File: config.mk
export PLATFORM = ihp-sg13g2
export DESIGN_NAME = stage_me_flat
export DESIGN_NICKNAME = d
export VERILOG_FILES = /design/src/rtl/stage_me_pkg.sv /design/src/rtl/stage_me_if.sv /design/src/rtl/stage_me_lsu_align.sv /design/src/rtl/stage_me.sv /design/src/flat_wrapper.sv
export SDC_FILE = /design/constraint.sdc
export NUM_CORES = 1
export LEC_CHECK = 0
export BUFFER_PORTS_ARGS = -buffer_cell sg13g2_buf_2
export CAP_MARGIN = 20
export CELL_PAD_IN_SITES_DETAIL_PLACEMENT = 2
export CELL_PAD_IN_SITES_GLOBAL_PLACEMENT = 2
export CORE_MARGIN = 22
export CORE_UTILIZATION = 30
export DETAILED_ROUTE_END_ITERATION = 10
export PLACE_DENSITY = 0.88
export SYNTH_ARGS = -nofsm -noshare
export SYNTH_HDL_FRONTEND = slang
export SYNTH_SLANG_ARGS = --single-unit
File: constraint.sdc
create_clock -name clk -period 1.77 [get_ports clk]
set_input_delay 0.531 -clock clk [delete_from_list [all_inputs] [get_ports clk]]
set_output_delay 0.531 -clock clk [all_outputs]
set_load 0.01 [all_outputs]
File: src/rtl/stage_me_pkg.sv
// Shared definitions for the RV32I memory stage: load/store width codes,
// FSM state encodings and the access-legality check.
package stage_me_pkg;

   typedef logic [2:0] ls_code_t;

   localparam ls_code_t LS_B  = 3'b000;
   localparam ls_code_t LS_H  = 3'b001;
   localparam ls_code_t LS_W  = 3'b010;
   localparam ls_code_t LS_BU = 3'b100;
   localparam ls_code_t LS_HU = 3'b101;

   localparam logic [0:0] ME_IDLE   = 1'b0;
   localparam logic [0:0] ME_ACCESS = 1'b1;

   // Unsigned widths only exist for loads; any unlisted code is illegal.
   function automatic logic ls_misalign(input ls_code_t code,
                                        input logic [1:0] addr_lo,
                                        input logic is_store);
      logic bad;
      case (code)
         LS_B:    bad = 1'b0;
         LS_H:    bad = addr_lo[0];
         LS_W:    bad = (addr_lo != 2'b00);
         LS_BU:   bad = is_store;
         LS_HU:   bad = is_store | addr_lo[0];
         default: bad = 1'b1;
      endcase
      return bad;
   endfunction

endpackage

File: src/rtl/stage_me_if.sv
// Data-memory req/ack bus between the memory stage (master) and the
// data memory (slave).
interface stage_me_if #(parameter int XLEN = 32);

   logic            dmem_req;
   logic            dmem_we;
   logic [XLEN-1:0] dmem_addr;
   logic [XLEN-1:0] dmem_wdata;
   logic [3:0]      dmem_be;
   logic            dmem_ack;
   logic [XLEN-1:0] dmem_rdata;

   modport master (
      output dmem_req, dmem_we, dmem_addr, dmem_wdata, dmem_be,
      input  dmem_ack, dmem_rdata
   );

   modport slave (
      input  dmem_req, dmem_we, dmem_addr, dmem_wdata, dmem_be,
      output dmem_ack, dmem_rdata
   );

endinterface

File: src/rtl/stage_me_lsu_align.sv
// Combinational load/store lane logic: store byte enables and lane
// replication, load byte/half extraction with sign/zero extension.
module stage_me_lsu_align
   import stage_me_pkg::*;
(
   input  ls_code_t    func3,
   input  logic [1:0]  addr_lo,
   input  logic        is_store,
   input  logic [31:0] sdata,
   input  logic [31:0] rdata,
   output logic [3:0]  be,
   output logic [31:0] wdata,
   output logic [31:0] ld_data,
   output logic        misalign
);

   logic [7:0]         byte_u;
   logic [15:0]        half_u;
   logic signed [7:0]  byte_s;
   logic signed [15:0] half_s;

   assign misalign = ls_misalign(func3, addr_lo, is_store);

   always_comb begin
      be    = 4'b1111;
      wdata = sdata;
      if (is_store) begin
         case (func3)
            LS_B: begin
               be    = 4'b0001 << addr_lo;
               wdata = {4{sdata[7:0]}};
            end
            LS_H: begin
               be    = addr_lo[1] ? 4'b1100 : 4'b0011;
               wdata = {2{sdata[15:0]}};
            end
            default: begin
               be    = 4'b1111;
               wdata = sdata;
            end
         endcase
      end
   end

   always_comb begin
      case (addr_lo)
         2'd0:    byte_u = rdata[7:0];
         2'd1:    byte_u = rdata[15:8];
         2'd2:    byte_u = rdata[23:16];
         default: byte_u = rdata[31:24];
      endcase
      half_u = addr_lo[1] ? rdata[31:16] : rdata[15:0];
      byte_s = $signed(byte_u);
      half_s = $signed(half_u);
      case (func3)
         LS_B:    ld_data = 32'(byte_s);
         LS_BU:   ld_data = {24'd0, byte_u};
         LS_H:    ld_data = 32'(half_s);
         LS_HU:   ld_data = {16'd0, half_u};
         default: ld_data = rdata;
      endcase
   end

endmodule

File: src/rtl/stage_me.sv
// RV32I memory stage: EX/ME register, req/ack data-memory FSM, load alignment.
// Optional ack watchdog enabled by defining STAGE_ME_TIMEOUT_EN.
module stage_me
   import stage_me_pkg::*;
#(
   parameter int XLEN    = 32,
   parameter int TIMEOUT = 255
) (
   input  logic            clk,
   input  logic            rst_n,
   input  logic [XLEN-1:0] ex_alu_o,
   input  logic [XLEN-1:0] ex_regs_data2_o,
   input  ls_code_t        ex_func3_code,
   input  logic            ex_mem_rd,
   input  logic            ex_mem_wr,
   input  logic [4:0]      ex_rd,
   input  logic            ex_reg_wr,
   input  logic            ex_valid,
   output logic            me_stall,
   output logic [XLEN-1:0] me_alu_o,
   output logic [XLEN-1:0] me_mem_data,
   output logic [4:0]      me_rd,
   output logic            me_reg_wr,
   output logic            me_valid,
   output logic            me_misalign,
   output logic            me_bus_err,
   stage_me_if.master      dmem
);

   if (XLEN != 32 || TIMEOUT < 1) begin : g_param_chk
      $error("stage_me: only XLEN=32 and TIMEOUT>=1 are supported");
   end

   logic [0:0]      state_q;
   logic [XLEN-1:0] alu_p0;
   logic [XLEN-1:0] sdata_p0;
   ls_code_t        func3_p0;
   logic            mem_rd_p0;
   logic            mem_wr_p0;
   logic [4:0]      rd_p0;
   logic            reg_wr_p0;
   logic            vld_p0;

   logic            capture;
   logic            ex_go;
   logic            access;
   logic            done;
   logic            timeout_hit;
   logic            is_mem_p0;
   logic            lsu_misalign;
   logic [XLEN-1:0] ld_data;

   // An aligned memory op enters ACCESS straight from capture, so the
   // FSM never needs to look at the held registers to leave IDLE.
   assign ex_go = ex_valid && (ex_mem_rd || ex_mem_wr)
                  && !ls_misalign(ex_func3_code, ex_alu_o[1:0], ex_mem_wr);

   assign access    = (state_q == ME_ACCESS);
   assign done      = access && (dmem.dmem_ack || timeout_hit);
   assign me_stall  = access && !done;
   assign capture   = !me_stall;
   assign is_mem_p0 = vld_p0 && (mem_rd_p0 || mem_wr_p0);

   // ---- EX/ME boundary ----
   always_ff @(posedge clk) begin
      if (!rst_n) begin
         state_q   <= ME_IDLE;
         alu_p0    <= '0;
         sdata_p0  <= '0;
         func3_p0  <= LS_B;
         mem_rd_p0 <= 1'b0;
         mem_wr_p0 <= 1'b0;
         rd_p0     <= '0;
         reg_wr_p0 <= 1'b0;
         vld_p0    <= 1'b0;
      end else if (capture) begin
         state_q   <= ex_go ? ME_ACCESS : ME_IDLE;
         alu_p0    <= ex_alu_o;
         sdata_p0  <= ex_regs_data2_o;
         func3_p0  <= ex_func3_code;
         mem_rd_p0 <= ex_mem_rd;
         mem_wr_p0 <= ex_mem_wr;
         rd_p0     <= ex_rd;
         reg_wr_p0 <= ex_valid && ex_reg_wr;
         vld_p0    <= ex_valid;
      end
   end

`ifdef STAGE_ME_TIMEOUT_EN
   localparam int CNT_W = ($clog2(TIMEOUT + 1) > 8) ? $clog2(TIMEOUT + 1) : 8;
   logic [CNT_W-1:0] wd_cnt_q;

   assign timeout_hit = access && !dmem.dmem_ack && (wd_cnt_q == CNT_W'(TIMEOUT - 1));

   always_ff @(posedge clk) begin
      if (!rst_n || capture) wd_cnt_q <= '0;
      else if (access)       wd_cnt_q <= wd_cnt_q + 1'b1;
   end
`else
   assign timeout_hit = 1'b0;
`endif

   stage_me_lsu_align u_lsu (
      .func3    (func3_p0),
      .addr_lo  (alu_p0[1:0]),
      .is_store (mem_wr_p0),
      .sdata    (sdata_p0),
      .rdata    (dmem.dmem_rdata),
      .be       (dmem.dmem_be),
      .wdata    (dmem.dmem_wdata),
      .ld_data  (ld_data),
      .misalign (lsu_misalign)
   );

   assign dmem.dmem_req  = access;
   assign dmem.dmem_we   = mem_wr_p0;
   assign dmem.dmem_addr = {alu_p0[XLEN-1:2], 2'b00};

   assign me_alu_o    = alu_p0;
   assign me_rd       = rd_p0;
   assign me_bus_err  = timeout_hit;
   assign me_misalign = is_mem_p0 && lsu_misalign;
   assign me_valid    = done || (vld_p0 && !is_mem_p0) || me_misalign;
   assign me_reg_wr   = me_valid && reg_wr_p0 && !me_misalign && !me_bus_err;
   assign me_mem_data = (done && mem_rd_p0 && !timeout_hit) ? ld_data : '0;

endmodule

File: src/flat_wrapper.sv
// flat-port wrapper written by rule: the top's interface ports become plain ports
module stage_me_flat import stage_me_pkg::*;
#(
   parameter int XLEN    = 32,
   parameter int TIMEOUT = 255
)
  (clk, rst_n, ex_alu_o, ex_regs_data2_o, ex_func3_code, ex_mem_rd, ex_mem_wr, ex_rd, ex_reg_wr, ex_valid, me_stall, me_alu_o, me_mem_data, me_rd, me_reg_wr, me_valid, me_misalign, me_bus_err, dmem_dmem_req, dmem_dmem_we, dmem_dmem_addr, dmem_dmem_wdata, dmem_dmem_be, dmem_dmem_ack, dmem_dmem_rdata);
  stage_me_if #(.XLEN(XLEN)) dmem_i ();
  input  logic clk;
  input  logic rst_n;
  input  logic [XLEN-1:0] ex_alu_o;
  input  logic [XLEN-1:0] ex_regs_data2_o;
  input  ls_code_t ex_func3_code;
  input  logic ex_mem_rd;
  input  logic ex_mem_wr;
  input  logic [4:0] ex_rd;
  input  logic ex_reg_wr;
  input  logic ex_valid;
  output logic me_stall;
  output logic [XLEN-1:0] me_alu_o;
  output logic [XLEN-1:0] me_mem_data;
  output logic [4:0] me_rd;
  output logic me_reg_wr;
  output logic me_valid;
  output logic me_misalign;
  output logic me_bus_err;
  output wire logic [$bits(dmem_i.dmem_req)-1:0] dmem_dmem_req;
  output wire logic [$bits(dmem_i.dmem_we)-1:0] dmem_dmem_we;
  output wire logic [$bits(dmem_i.dmem_addr)-1:0] dmem_dmem_addr;
  output wire logic [$bits(dmem_i.dmem_wdata)-1:0] dmem_dmem_wdata;
  output wire logic [$bits(dmem_i.dmem_be)-1:0] dmem_dmem_be;
  input wire logic [$bits(dmem_i.dmem_ack)-1:0] dmem_dmem_ack;
  input wire logic [$bits(dmem_i.dmem_rdata)-1:0] dmem_dmem_rdata;
  assign dmem_dmem_req = dmem_i.dmem_req;
  assign dmem_dmem_we = dmem_i.dmem_we;
  assign dmem_dmem_addr = dmem_i.dmem_addr;
  assign dmem_dmem_wdata = dmem_i.dmem_wdata;
  assign dmem_dmem_be = dmem_i.dmem_be;
  assign dmem_i.dmem_ack = dmem_dmem_ack;
  assign dmem_i.dmem_rdata = dmem_dmem_rdata;
  stage_me #(.XLEN(XLEN), .TIMEOUT(TIMEOUT)) u_core (.clk(clk), .rst_n(rst_n), .ex_alu_o(ex_alu_o), .ex_regs_data2_o(ex_regs_data2_o), .ex_func3_code(ex_func3_code), .ex_mem_rd(ex_mem_rd), .ex_mem_wr(ex_mem_wr), .ex_rd(ex_rd), .ex_reg_wr(ex_reg_wr), .ex_valid(ex_valid), .me_stall(me_stall), .me_alu_o(me_alu_o), .me_mem_data(me_mem_data), .me_rd(me_rd), .me_reg_wr(me_reg_wr), .me_valid(me_valid), .me_misalign(me_misalign), .me_bus_err(me_bus_err), .dmem(dmem_i));
endmodule
==> results.json, run 1 <==
{
  "outcome": "finished, violations left",
  "violations": "max-fanout violations, negative setup slack",
  "clockRootBuffer": "buf_8",
  "syn-cell-area_mm2": 0.00897,
  "slowest_stage": "buf_4",
  "leakage_nw": 1120,
  "drc_errors": 0,
  "yosysTopAreaCell": "dfrbpq_1",
  "port-buffer-count": 251,
  "hold_viol_final": 0,
  "gp_congestion": 0.611,
  "die_w_um": 217,
  "period_minus_slack_ns": 1.80,
  "placed_area_mm2": 0.0113,
  "grt_max_degree": 17,
  "startpoint_type": "input pin",
  "yosys-top-cells-area": "dfrbpq_1, mux2_1, and2_1",
  "viasPerCell": 5.22,
  "max_slew_margin_pct": 90.0,
  "clockBufferDepth": 2,
  "drtAntennaViolNets": 0,
  "core.rowCount": 45,
  "r2r_slack_ns": 0.51,
  "criticalPathCategory": "input pin to output pin",
  "drive_above_1_share_pct": 40.5,
  "peakVddDrop_mv": 14.7,
  "maxCapViolations": 0,
  "initial_core_util_pct": 30.5,
  "grtUsageTotal_pct": 7.79,
  "yosysSeqAreaShare_pct": 42.0,
  "cts.sinks": 77,
  "first_iter_violations": 195,
  "clk_latency_ns": 0.30,
  "crit_fanout": 8,
  "die_height_um": 217,
  "yosysWarnings": 1,
  "ys_types": 28,
  "io_pins": 255,
  "rsz0062_at_grt": "true",
  "hold_class": "flip-flop to flip-flop",
  "totalWireLength_mm": 28.4,
  "nets": 971,
  "first_global_vias": 4983,
  "synthCells": 516,
  "tightest_slew_ns": 0.250,
  "finalCritPeriodShare_pct": 102,
  "cp_data_required_time_ns": 1.24,
  "antenna_found_initial": 0,
  "end_kind": "output pin",
  "dp_hpwl_mm": 23.5,
  "grt_first_pass_wirelength_mm": 40.3,
  "setup_viol": 24,
  "maxClockFrequency_mhz": 555,
  "cp_cell_sequence": "buf_16 > nor2b_2 > a21o_1 > a22oi_1 > buf_4 > buf_16 > a21oi_1 > buf_2",
  "nWellTaps": 0,
  "powerDensity_mw_per_mm2": 410,
  "total_power_w": 0.00515,
  "arrival_ns": 1.27,
  "cts_tree": "built",
  "cts.clk_slew.worst_paths_ns": 0.03,
  "htreeDepth": 4,
  "wl_per_cell_um": 33.0,
  "slew_violations": 0,
  "postSynthAreaPerCell_um2": 17.4,
  "drt_first_pass_iters": 4,
  "area_delta_synth_final_pct": 40.2,
  "cpPeakStageDelay_ns": 0.15,
  "grt_overflow": 0,
  "cts_buffers": 17,
  "final_cell_area_mm2": 0.0126,
  "netlist.area_leader.share_pct": 42.0,
  "core_mm2": 0.0294,
  "path_common_cell": "buf_16",
  "drv_fanout": 1,
  "dieArea_mm2": 0.0471,
  "setup_slack_ns": -0.0324,
  "synth.ff_latch_count": 77,
  "vias": 4496,
  "diodes": 0,
  "finClkSkew_ns": 0.0124
}
final timing paths:
path,start,end,cells after the start
worst min-delay path,u_core.reg_wr_p0,u_core.reg_wr_p0,3
worst max register to register,u_core.dmem.dmem_req,u_core.sdata_p0[8],6
worst max-delay path,dmem_dmem_rdata[15],me_mem_data[19],8
worst min register to register,u_core.reg_wr_p0,u_core.reg_wr_p0,3
synth_stat cells (all sizes together):
cell type  count
a21o          16
buf           86
mux2          91
nor4           3
and2          87
tielo          1
a21oi         52
nor2          13
tiehi          1
nor2b         15
dfrbpq        77
o21ai         10
nor3           3
nand4          1
nand3          3
a22oi         18
nand2b         2
inv            6
nand2         30
or2            1
metal layers:
metal,routed length (µm),up-vias,track usage [%]
Metal5,0,-,0
Metal4,189,0,0
Metal3,12400,18,12.1
Metal2,15900,2100,20.0
Metal1,-,2378,-
cells in the final DEF, fill, tap and decap left out, types with 2 or more instances in the layout:
master	Yosys	routed
nand2b_1	2	2
tielo	1	3
tiehi	1	77
nor4_2	2	2
buf_1	55	44
nand2_1	30	29
a21oi_2	17	25
a21o_1	16	16
nor2_1	13	13
buf_16	1	18
dfrbpq_2	0	5
and2_2	0	2
dfrbpq_1	77	72
and2_1	87	85
a22oi_1	18	18
inv_1	4	7
buf_4	4	6
nand3_1	3	3
buf_8	21	15
o21ai_1	10	10
nor2b_2	5	5
inv_2	2	2
buf_2	5	267
mux2_1	91	91
nor3_1	3	2
a21oi_1	35	27
nor2b_1	10	10
cell type report:
| cell class | count | area, µm² |
|---|---|---|
| fillers | 1978 | 16800 |
| flip-flops and latches | 77 | 3780 |
| clock inverters | 3 | 16.3 |
| tie cells | 80 | 581 |
| inverters | 6 | 36.3 |
| repair buffers | 333 | 3250 |
| multi-input cells | 345 | 4170 |
| clock buffers | 17 | 749 |
through the flow:
stage / hold WS [ns] / utilization (%) / setup WS [ns] / instances / TNS (ns)
after floorplan: 0.330 / - / 0.159 / 594 / 0
after global placement: 0.351 / 38.5 / -0.0439 / 823 / -0.412
after detailed placement: 0.368 / 38.5 / -0.104 / 823 / -1.18
after CTS: 0.378 / 41.5 / -0.0620 / 848 / -0.578
after global routing: 0.395 / 42.8 / -0.105 / 861 / -1.92
final: 0.375 / 42.8 / -0.0324 / 861 / -0.288
registers in the layout, indices dropped and copies added (netlist names):
| register | cells |
|---|---|
| u_core.dmem.dmem_req | 1 |
| u_core.reg_wr_p0 | 1 |
| u_core.me_alu_o | 32 |
| u_core.me_rd | 5 |
| u_core.sdata_p0 | 32 |
| u_core.func3_p0 | 3 |
| u_core.mem_rd_p0 | 1 |
| u_core.vld_p0 | 1 |
| u_core.dmem.dmem_we | 1 |
cells by family after synthesis:
logic type | share of synthesized area (%)
muxes | 18.4
other | 0.162
buffers and inverters | 12.0
AOI/OAI and AO/OA | 11.7
and+or+nand+nor | 15.6
DFF | 42.0
worst max-delay path: cells and delay by family:
kind / cells / cell delay [ns]
buffers and inverters: 4 / 0.40
AO/OA/AOI/OAI: 3 / 0.26
AND/OR/NAND/NOR: 1 / 0.08
where the power goes:
group | switching, W | internal (W) | total (W)
clock network | 0.000593 | 0.00136 | 0.00195
registers | 0.0000504 | 0.00246 | 0.00251
logic | 0.000326 | 0.000367 | 0.000693
timing repair:
item | in CTS | in global routing
resized for setup | 24 | 36
setup buffers | 6 | 13
pin swaps | 5 | 10
hold buffers | 0 | 0
setup endpoints to repair | 57 | 48
No activity file was read; power rests on OpenSTA's default activity.
==> run 2, diff against run 1 <==
--- a/config.mk
+++ b/config.mk
@@ -5,12 +5,13 @@
 export SDC_FILE = /design/constraint.sdc
 export NUM_CORES = 1
 export LEC_CHECK = 0
+export ABC_AREA = 1
 export BUFFER_PORTS_ARGS = -buffer_cell sg13g2_buf_2
 export CAP_MARGIN = 20
 export CELL_PAD_IN_SITES_DETAIL_PLACEMENT = 2
 export CELL_PAD_IN_SITES_GLOBAL_PLACEMENT = 2
 export CORE_MARGIN = 22
-export CORE_UTILIZATION = 30
+export CORE_UTILIZATION = 27
 export DETAILED_ROUTE_END_ITERATION = 10
 export PLACE_DENSITY = 0.88
 export SYNTH_ARGS = -nofsm -noshare
==> results.json, run 2 <==
{
  "io_pins": 255,
  "first_global_vias": 5492,
  "slew_violations": 0,
  "intPower_w": 0.00411,
  "grtUsageTotal_pct": 7.80,
  "synth_xor_area_share_pct": 0,
  "ys_top_cells_by_count": "o21ai_1, inv_1, a21oi_1, dfrbpq_1, buf_1",
  "p_comb_share_pct": 13.0,
  "synthCells": 632,
  "diodes": 0,
  "htreeDepth": 4,
  "first_iter_violations": 198,
  "min_from": "u_core.sdata_p0[20]",
  "criticalPathCategory": "input pin to output pin",
  "cp-startpoint": "dmem_dmem_rdata[31]",
  "synth_comb_area_leader": "compound AO/OA/AOI/OAI gates",
  "cts_tree": "built",
  "cp_data_required_time_ns": 1.24,
  "yosys-top-cells-area": "dfrbpq_1, o21ai_1, a21oi_1",
  "cts_hold_buf": 0,
  "end_kind": "output pin",
  "crit_fanout": 8,
  "gp_congestion": 0.588,
  "startpoint_type": "input pin",
  "core.rowCount": 46,
  "viasPerCell": 5.12,
  "dp_slack_ns": -0.132,
  "synth.ff_latch_count": 77,
  "area_delta_synth_final_pct": 46.8,
  "drtAntennaViolNets": 0,
  "violations": "max-fanout violations, negative setup slack",
  "nWellTaps": 0,
  "peakVddDrop_mv": 11.7,
  "wl_per_cell_um": 29.7,
  "netlist.area_leader.share_pct": 44.7,
  "clockRootBuffer": "buf_8",
  "die_height_um": 221,
  "postSynthAreaPerCell_um2": 13.3,
  "arrival_ns": 1.31,
  "finalCritPeriodShare_pct": 104,
  "whs_path_depth": 2,
  "max_slew_margin_pct": 91.7,
  "sw_frac_of_total_pct": 19.7,
  "maxClockFrequency_mhz": 544,
  "place_inst": 954,
  "cts_buffers": 17,
  "grt_first_pass_wirelength_mm": 41.9,
  "port-buffer-count": 251,
  "nets": 1108,
  "r2r_start": "u_core.dmem.dmem_req",
  "total_power_w": 0.00512,
  "yosysWarnings": 1,
  "hold_viol_final": 0,
  "powerDensity_mw_per_mm2": 414,
  "rsz0062_at_grt": "true",
  "synth-simple-area-share_pct": 12.9,
  "p_switching_w": 0.00101,
  "r2r_end": "u_core.sdata_p0[2]",
  "synth-main-ff-cell": "dfrbpq_1",
  "setup_viol": 30,
  "grt_overflow": 0,
  "fin_cells": 998,
  "final_cell_mix": "buf_2, o21ai_1, inv_1",
  "r2r_slack_ns": 0.52,
  "finClkSkew_ns": 0.00269,
  "synth_compound_area_share_pct": 26.2,
  "layout_commonest_cell": "buf_2",
  "drc_errors": 0,
  "synth_most_common_cell": "o21ai_1",
  "clockBufferDepth": 2,
  "maxCapViolations": 0,
  "yosysTopAreaCell": "dfrbpq_1",
  "vias": 5114,
  "cts.clk_slew.worst_paths_ns": 0.03,
  "finalSetupTns_ns": -1.23,
  "pwr-share-seq_pct": 49.1,
  "dp_hpwl_mm": 24.7,
  "synthMuxAreaShare_pct": 0,
  "period_minus_slack_ns": 1.84,
  "ys_types": 26,
  "clk_latency_ns": 0.30,
  "outcome": "finished, violations left",
  "die_w_um": 221,
  "tightest_slew_ns": 0.208,
  "leakage_nw": 1180,
  "hold_class": "flip-flop to flip-flop",
  "clkPwrFrac_pct": 37.9,
  "dieArea_mm2": 0.0487,
  "drv_fanout": 1,
  "setup_slack_ns": -0.0688,
  "drive_above_1_share_pct": 36.5,
  "syn-cell-area_mm2": 0.00843,
  "hold_end": "u_core.sdata_p0[20]",
  "cts.sinks": 77,
  "yosysSeqAreaShare_pct": 44.7,
  "grt_max_degree": 17,
  "drt_first_pass_iters": 4,
  "initial_core_util_pct": 27.5,
  "core_mm2": 0.0306,
  "antenna_found_initial": 0,
  "totalWireLength_mm": 29.6,
  "rr_worst_depth": 7,
  "hold_ws_ns": 0.285
}
[run 2: changes by cell type after synthesis, sizes merged, moves of 2 or more]
cell / previous run / this run
a21o: 16 / 0
inv: 6 / 110
nand3: 3 / 5
a21oi: 52 / 98
nor2b: 15 / 17
mux2: 91 / 0
nor3: 3 / 20
nand2: 30 / 63
nor4: 3 / 0
o21ai: 10 / 122
and2: 87 / 0
[run 2: layout make-up]
class	instances	area [µm²]
Sequential cell	77	3780
Multi-Input combinational cell	358	3390
Clock buffer	17	749
Fill cell	2198	18300
Tie cell	80	581
Clock inverter	3	16.3
Inverter	110	626
Timing Repair Buffer	353	3230
[run 2: through the flow]
step	cell area [µm²]	util [%]
3_5_place_dp	11200	36.5
5_1_grt	12400	40.4
6_report	12400	40.4
4_1_cts	12200	39.8
3_3_place_gp	11200	36.5
2_1_floorplan	9000	-
[run 2: power by group through the flow]
stage / Sequential [W] / Combinational, W / Clock (W)
4_1_cts: 0.00252 / 0.000648 / 0.00198
3_5_place_dp: 0.00253 / 0.000613 / 0
5_1_grt: 0.00253 / 0.000737 / 0.00205
3_3_place_gp: 0.00253 / 0.000595 / 0
6_report: 0.00252 / 0.000668 / 0.00194
2_1_floorplan: 0.00252 / 0.000322 / 0
[run 2: repair_timing]
item | in CTS | in global routing
setup buffers | 13 | 11
gates resized for setup | 38 | 24
pin swaps | 23 | 19
setup endpoints to repair | 59 | 59
[run 2: how the worst max path moves through the flow]
stage	end	slack [ns]	depth (start not counted)
after floorplan	me_mem_data[21]	0.16	5
after global placement	me_mem_data[9]	-0.06	9
after detailed placement	me_mem_data[16]	-0.13	9
after CTS	me_mem_data[13]	-0.07	7
after global routing	me_mem_data[4]	-0.15	8
final	me_mem_data[10]	-0.07	9
[run 2: cell families after synthesis]
kind of cell	count (synthesis)
flops	77
compound gates	238
other cells	2
buf+inv	195
simple gates	120
[run 2: worst max-delay path, stage by stage]
cell and delay, ns:
buf_2 0.07, nand3_1 0.10, nand2_2 0.07, nor2_2 0.04
nor2b_2 0.13, buf_8 0.14, inv_8 0.04, a21oi_1 0.08
buf_2 0.11
[run 2: metal layers]
metal | track usage [%] | routed length [µm] | share of wire, % | up-vias
Metal3 | 12.4 | 13200 | 45 | 49
Metal2 | 19.5 | 16000 | 54 | 2341
Metal1 | - | - | - | 2724
Metal5 | 0 | 0 | 0 | -
Metal4 | 0.137 | 371 | 1.3 | 0
==> run 3, diff against run 2 <==
--- a/config.mk
+++ b/config.mk
@@ -8,12 +8,10 @@
 export ABC_AREA = 1
 export BUFFER_PORTS_ARGS = -buffer_cell sg13g2_buf_2
 export CAP_MARGIN = 20
-export CELL_PAD_IN_SITES_DETAIL_PLACEMENT = 2
-export CELL_PAD_IN_SITES_GLOBAL_PLACEMENT = 2
 export CORE_MARGIN = 22
-export CORE_UTILIZATION = 27
+export CORE_UTILIZATION = 50
 export DETAILED_ROUTE_END_ITERATION = 10
-export PLACE_DENSITY = 0.88
+export PLACE_DENSITY = 0.92
 export SYNTH_ARGS = -nofsm -noshare
 export SYNTH_HDL_FRONTEND = slang
 export SYNTH_SLANG_ARGS = --single-unit
==> constraint.sdc (replaced) <==
create_clock -name clk -period 2.16 [get_ports clk]
set_input_delay 0.648 -clock clk [delete_from_list [all_inputs] [get_ports clk]]
set_output_delay 0.648 -clock clk [all_outputs]
set_load 0.01 [all_outputs]
==> results.json, run 3 (same netlist as run 2, synthesis figures left out) <==
{
  "rsz0062_at_grt": "false",
  "vias": 5006,
  "register_area_mm2": 0.00378,
  "maxClockFrequency_mhz": 479,
  "drc_errors": 0,
  "cts.sinks": 77,
  "drtAntennaViolNets": 0,
  "first_global_vias": 4948,
  "cp_cell_sequence": "buf_2 > nor2_1 > nor3_2 > nor2_1 > nor2b_2 > buf_2 > nor3_2 > nor2b_2 > buf_2",
  "core.rowCount": 34,
  "peakVddDrop_mv": 6.99,
  "nets": 1067,
  "clk_latency_ns": 0.34,
  "setup_viol": 0,
  "cp_data_required_time_ns": 1.51,
  "crit_fanout": 7,
  "critical_path_buf_inv_count": 3,
  "slowest_stage": "buf_2",
  "tightest_slew_ns": 0.268,
  "hold_class": "flip-flop to flip-flop",
  "htreeDepth": 4,
  "cts_tree": "built",
  "end_kind": "output pin",
  "layout_commonest_cell": "buf_2",
  "outcome": "finished, violations left",
  "grt_overflow": 0,
  "dp_hpwl_mm": 20.0,
  "arrival_ns": 1.44,
  "violations": "max-fanout violations",
  "r2r_start": "u_core.dmem.dmem_req",
  "final_cell_mix": "buf_2, o21ai_1, inv_1",
  "period_minus_slack_ns": 2.09,
  "totalWireLength_mm": 23.4,
  "finalSetupTns_ns": 0,
  "slew_violations": 0,
  "hold_viol_final": 0,
  "cts_hold_buf": 0,
  "cpPeakStageDelay_ns": 0.18,
  "die_height_um": 174,
  "startpoint_type": "input pin",
  "maxCapViolations": 0,
  "criticalPathCategory": "input pin to output pin",
  "path_common_cell": "buf_2",
  "drive_above_1_share_pct": 32.7,
  "antenna_found_initial": 0,
  "port-buffer-count": 251,
  "viasPerCell": 5.23,
  "dieArea_mm2": 0.0302,
  "finalCritPeriodShare_pct": 96.6,
  "cts.clk_slew.worst_paths_ns": 0.03,
  "min_from": "u_core.me_rd[0]",
  "powerDensity_mw_per_mm2": 302,
  "clockBufferDepth": 2,
  "clockRootBuffer": "buf_4",
  "fill_cells": 873,
  "cpLargestDelayFamily": "simple AND/OR/NAND/NOR gates",
  "nWellTaps": 0,
  "diodes": 0,
  "drv_fanout": 1,
  "multi_input_area_mm2": 0.00331,
  "gp_congestion": 0.625,
  "fin_cells": 957,
  "wl_per_cell_um": 24.5,
  "first_iter_violations": 261,
  "grt_first_pass_wirelength_mm": 34.6,
  "io_pins": 255,
  "drt_first_pass_iters": 4,
  "leakage_nw": 390,
  "area_delta_synth_final_pct": 35.9,
  "grtUsageTotal_pct": 10.3,
  "core_mm2": 0.0167,
  "initial_core_util_pct": 50.6,
  "cts_buffers": 17,
  "max_slew_margin_pct": 89.3,
  "finClkSkew_ns": 0.00600,
  "grt_max_degree": 17,
  "place_inst": 936,
  "cp-startpoint": "dmem_dmem_rdata[7]",
  "die_w_um": 174
}
run 3: layout make-up:
class | instances | area share, %
multi-input combinational | 358 | 28.9
clock buffer | 17 | 3.42
inverter | 110 | 5.34
timing repair buffer | 312 | 24.2
clock inverter | 3 | 0.142
tie | 80 | 5.07
sequential | 77 | 32.9
run 3: timing repair:
| action | in CTS | in global routing |
|---|---|---|
| setup buffers | 0 | 1 |
| resized for setup | 0 | 11 |
| endpoints found under the setup margin | 0 | 42 |
run 3: routing by layer:
layer | wire (µm) | track usage [%]
Metal5 | 0 | 0
Metal4 | 789 | 0.359
Metal2 | 12000 | 25.1
Metal3 | 10700 | 16.6
run 3: path summary, 6_finish.rpt:
kind	depth (start not counted)	slack, ns	to
max	9	0.07	me_mem_data[26]
min	2	0.29	u_core.me_rd[0]
max reg2reg	8	0.78	u_core.me_rd[3]
min reg2reg	2	0.29	u_core.me_rd[0]
run 3: worst min-delay path: stages (launching register included):
cell and delay (ns):
dfrbpq_1 0.18, inv_1 0.03, a21oi_1 0.05
run 3: power breakdown:
part,total (W),switching (W),internal [W]
sequential,0.00205,0.0000379,0.00202
clock,0.000928,0.000366,0.000562
combinational,0.000480,0.000276,0.000203
total,0.00346,0.000680,0.00278
run 3: stage by stage:
step                area [µm²]  setup WS (ns)  hold slack (ns)  power, W  util (%)
global route             11500         0.0172            0.304   0.00359      68.8
floorplan                 9000          0.317            0.266   0.00233         -
CTS                      11400         0.0237            0.287   0.00347      68.5
finish                   11500         0.0725            0.286   0.00346      68.8
global placement         11000         0.0841            0.276   0.00253      66.0
detailed placement       11000         0.0359            0.277   0.00254      66.0
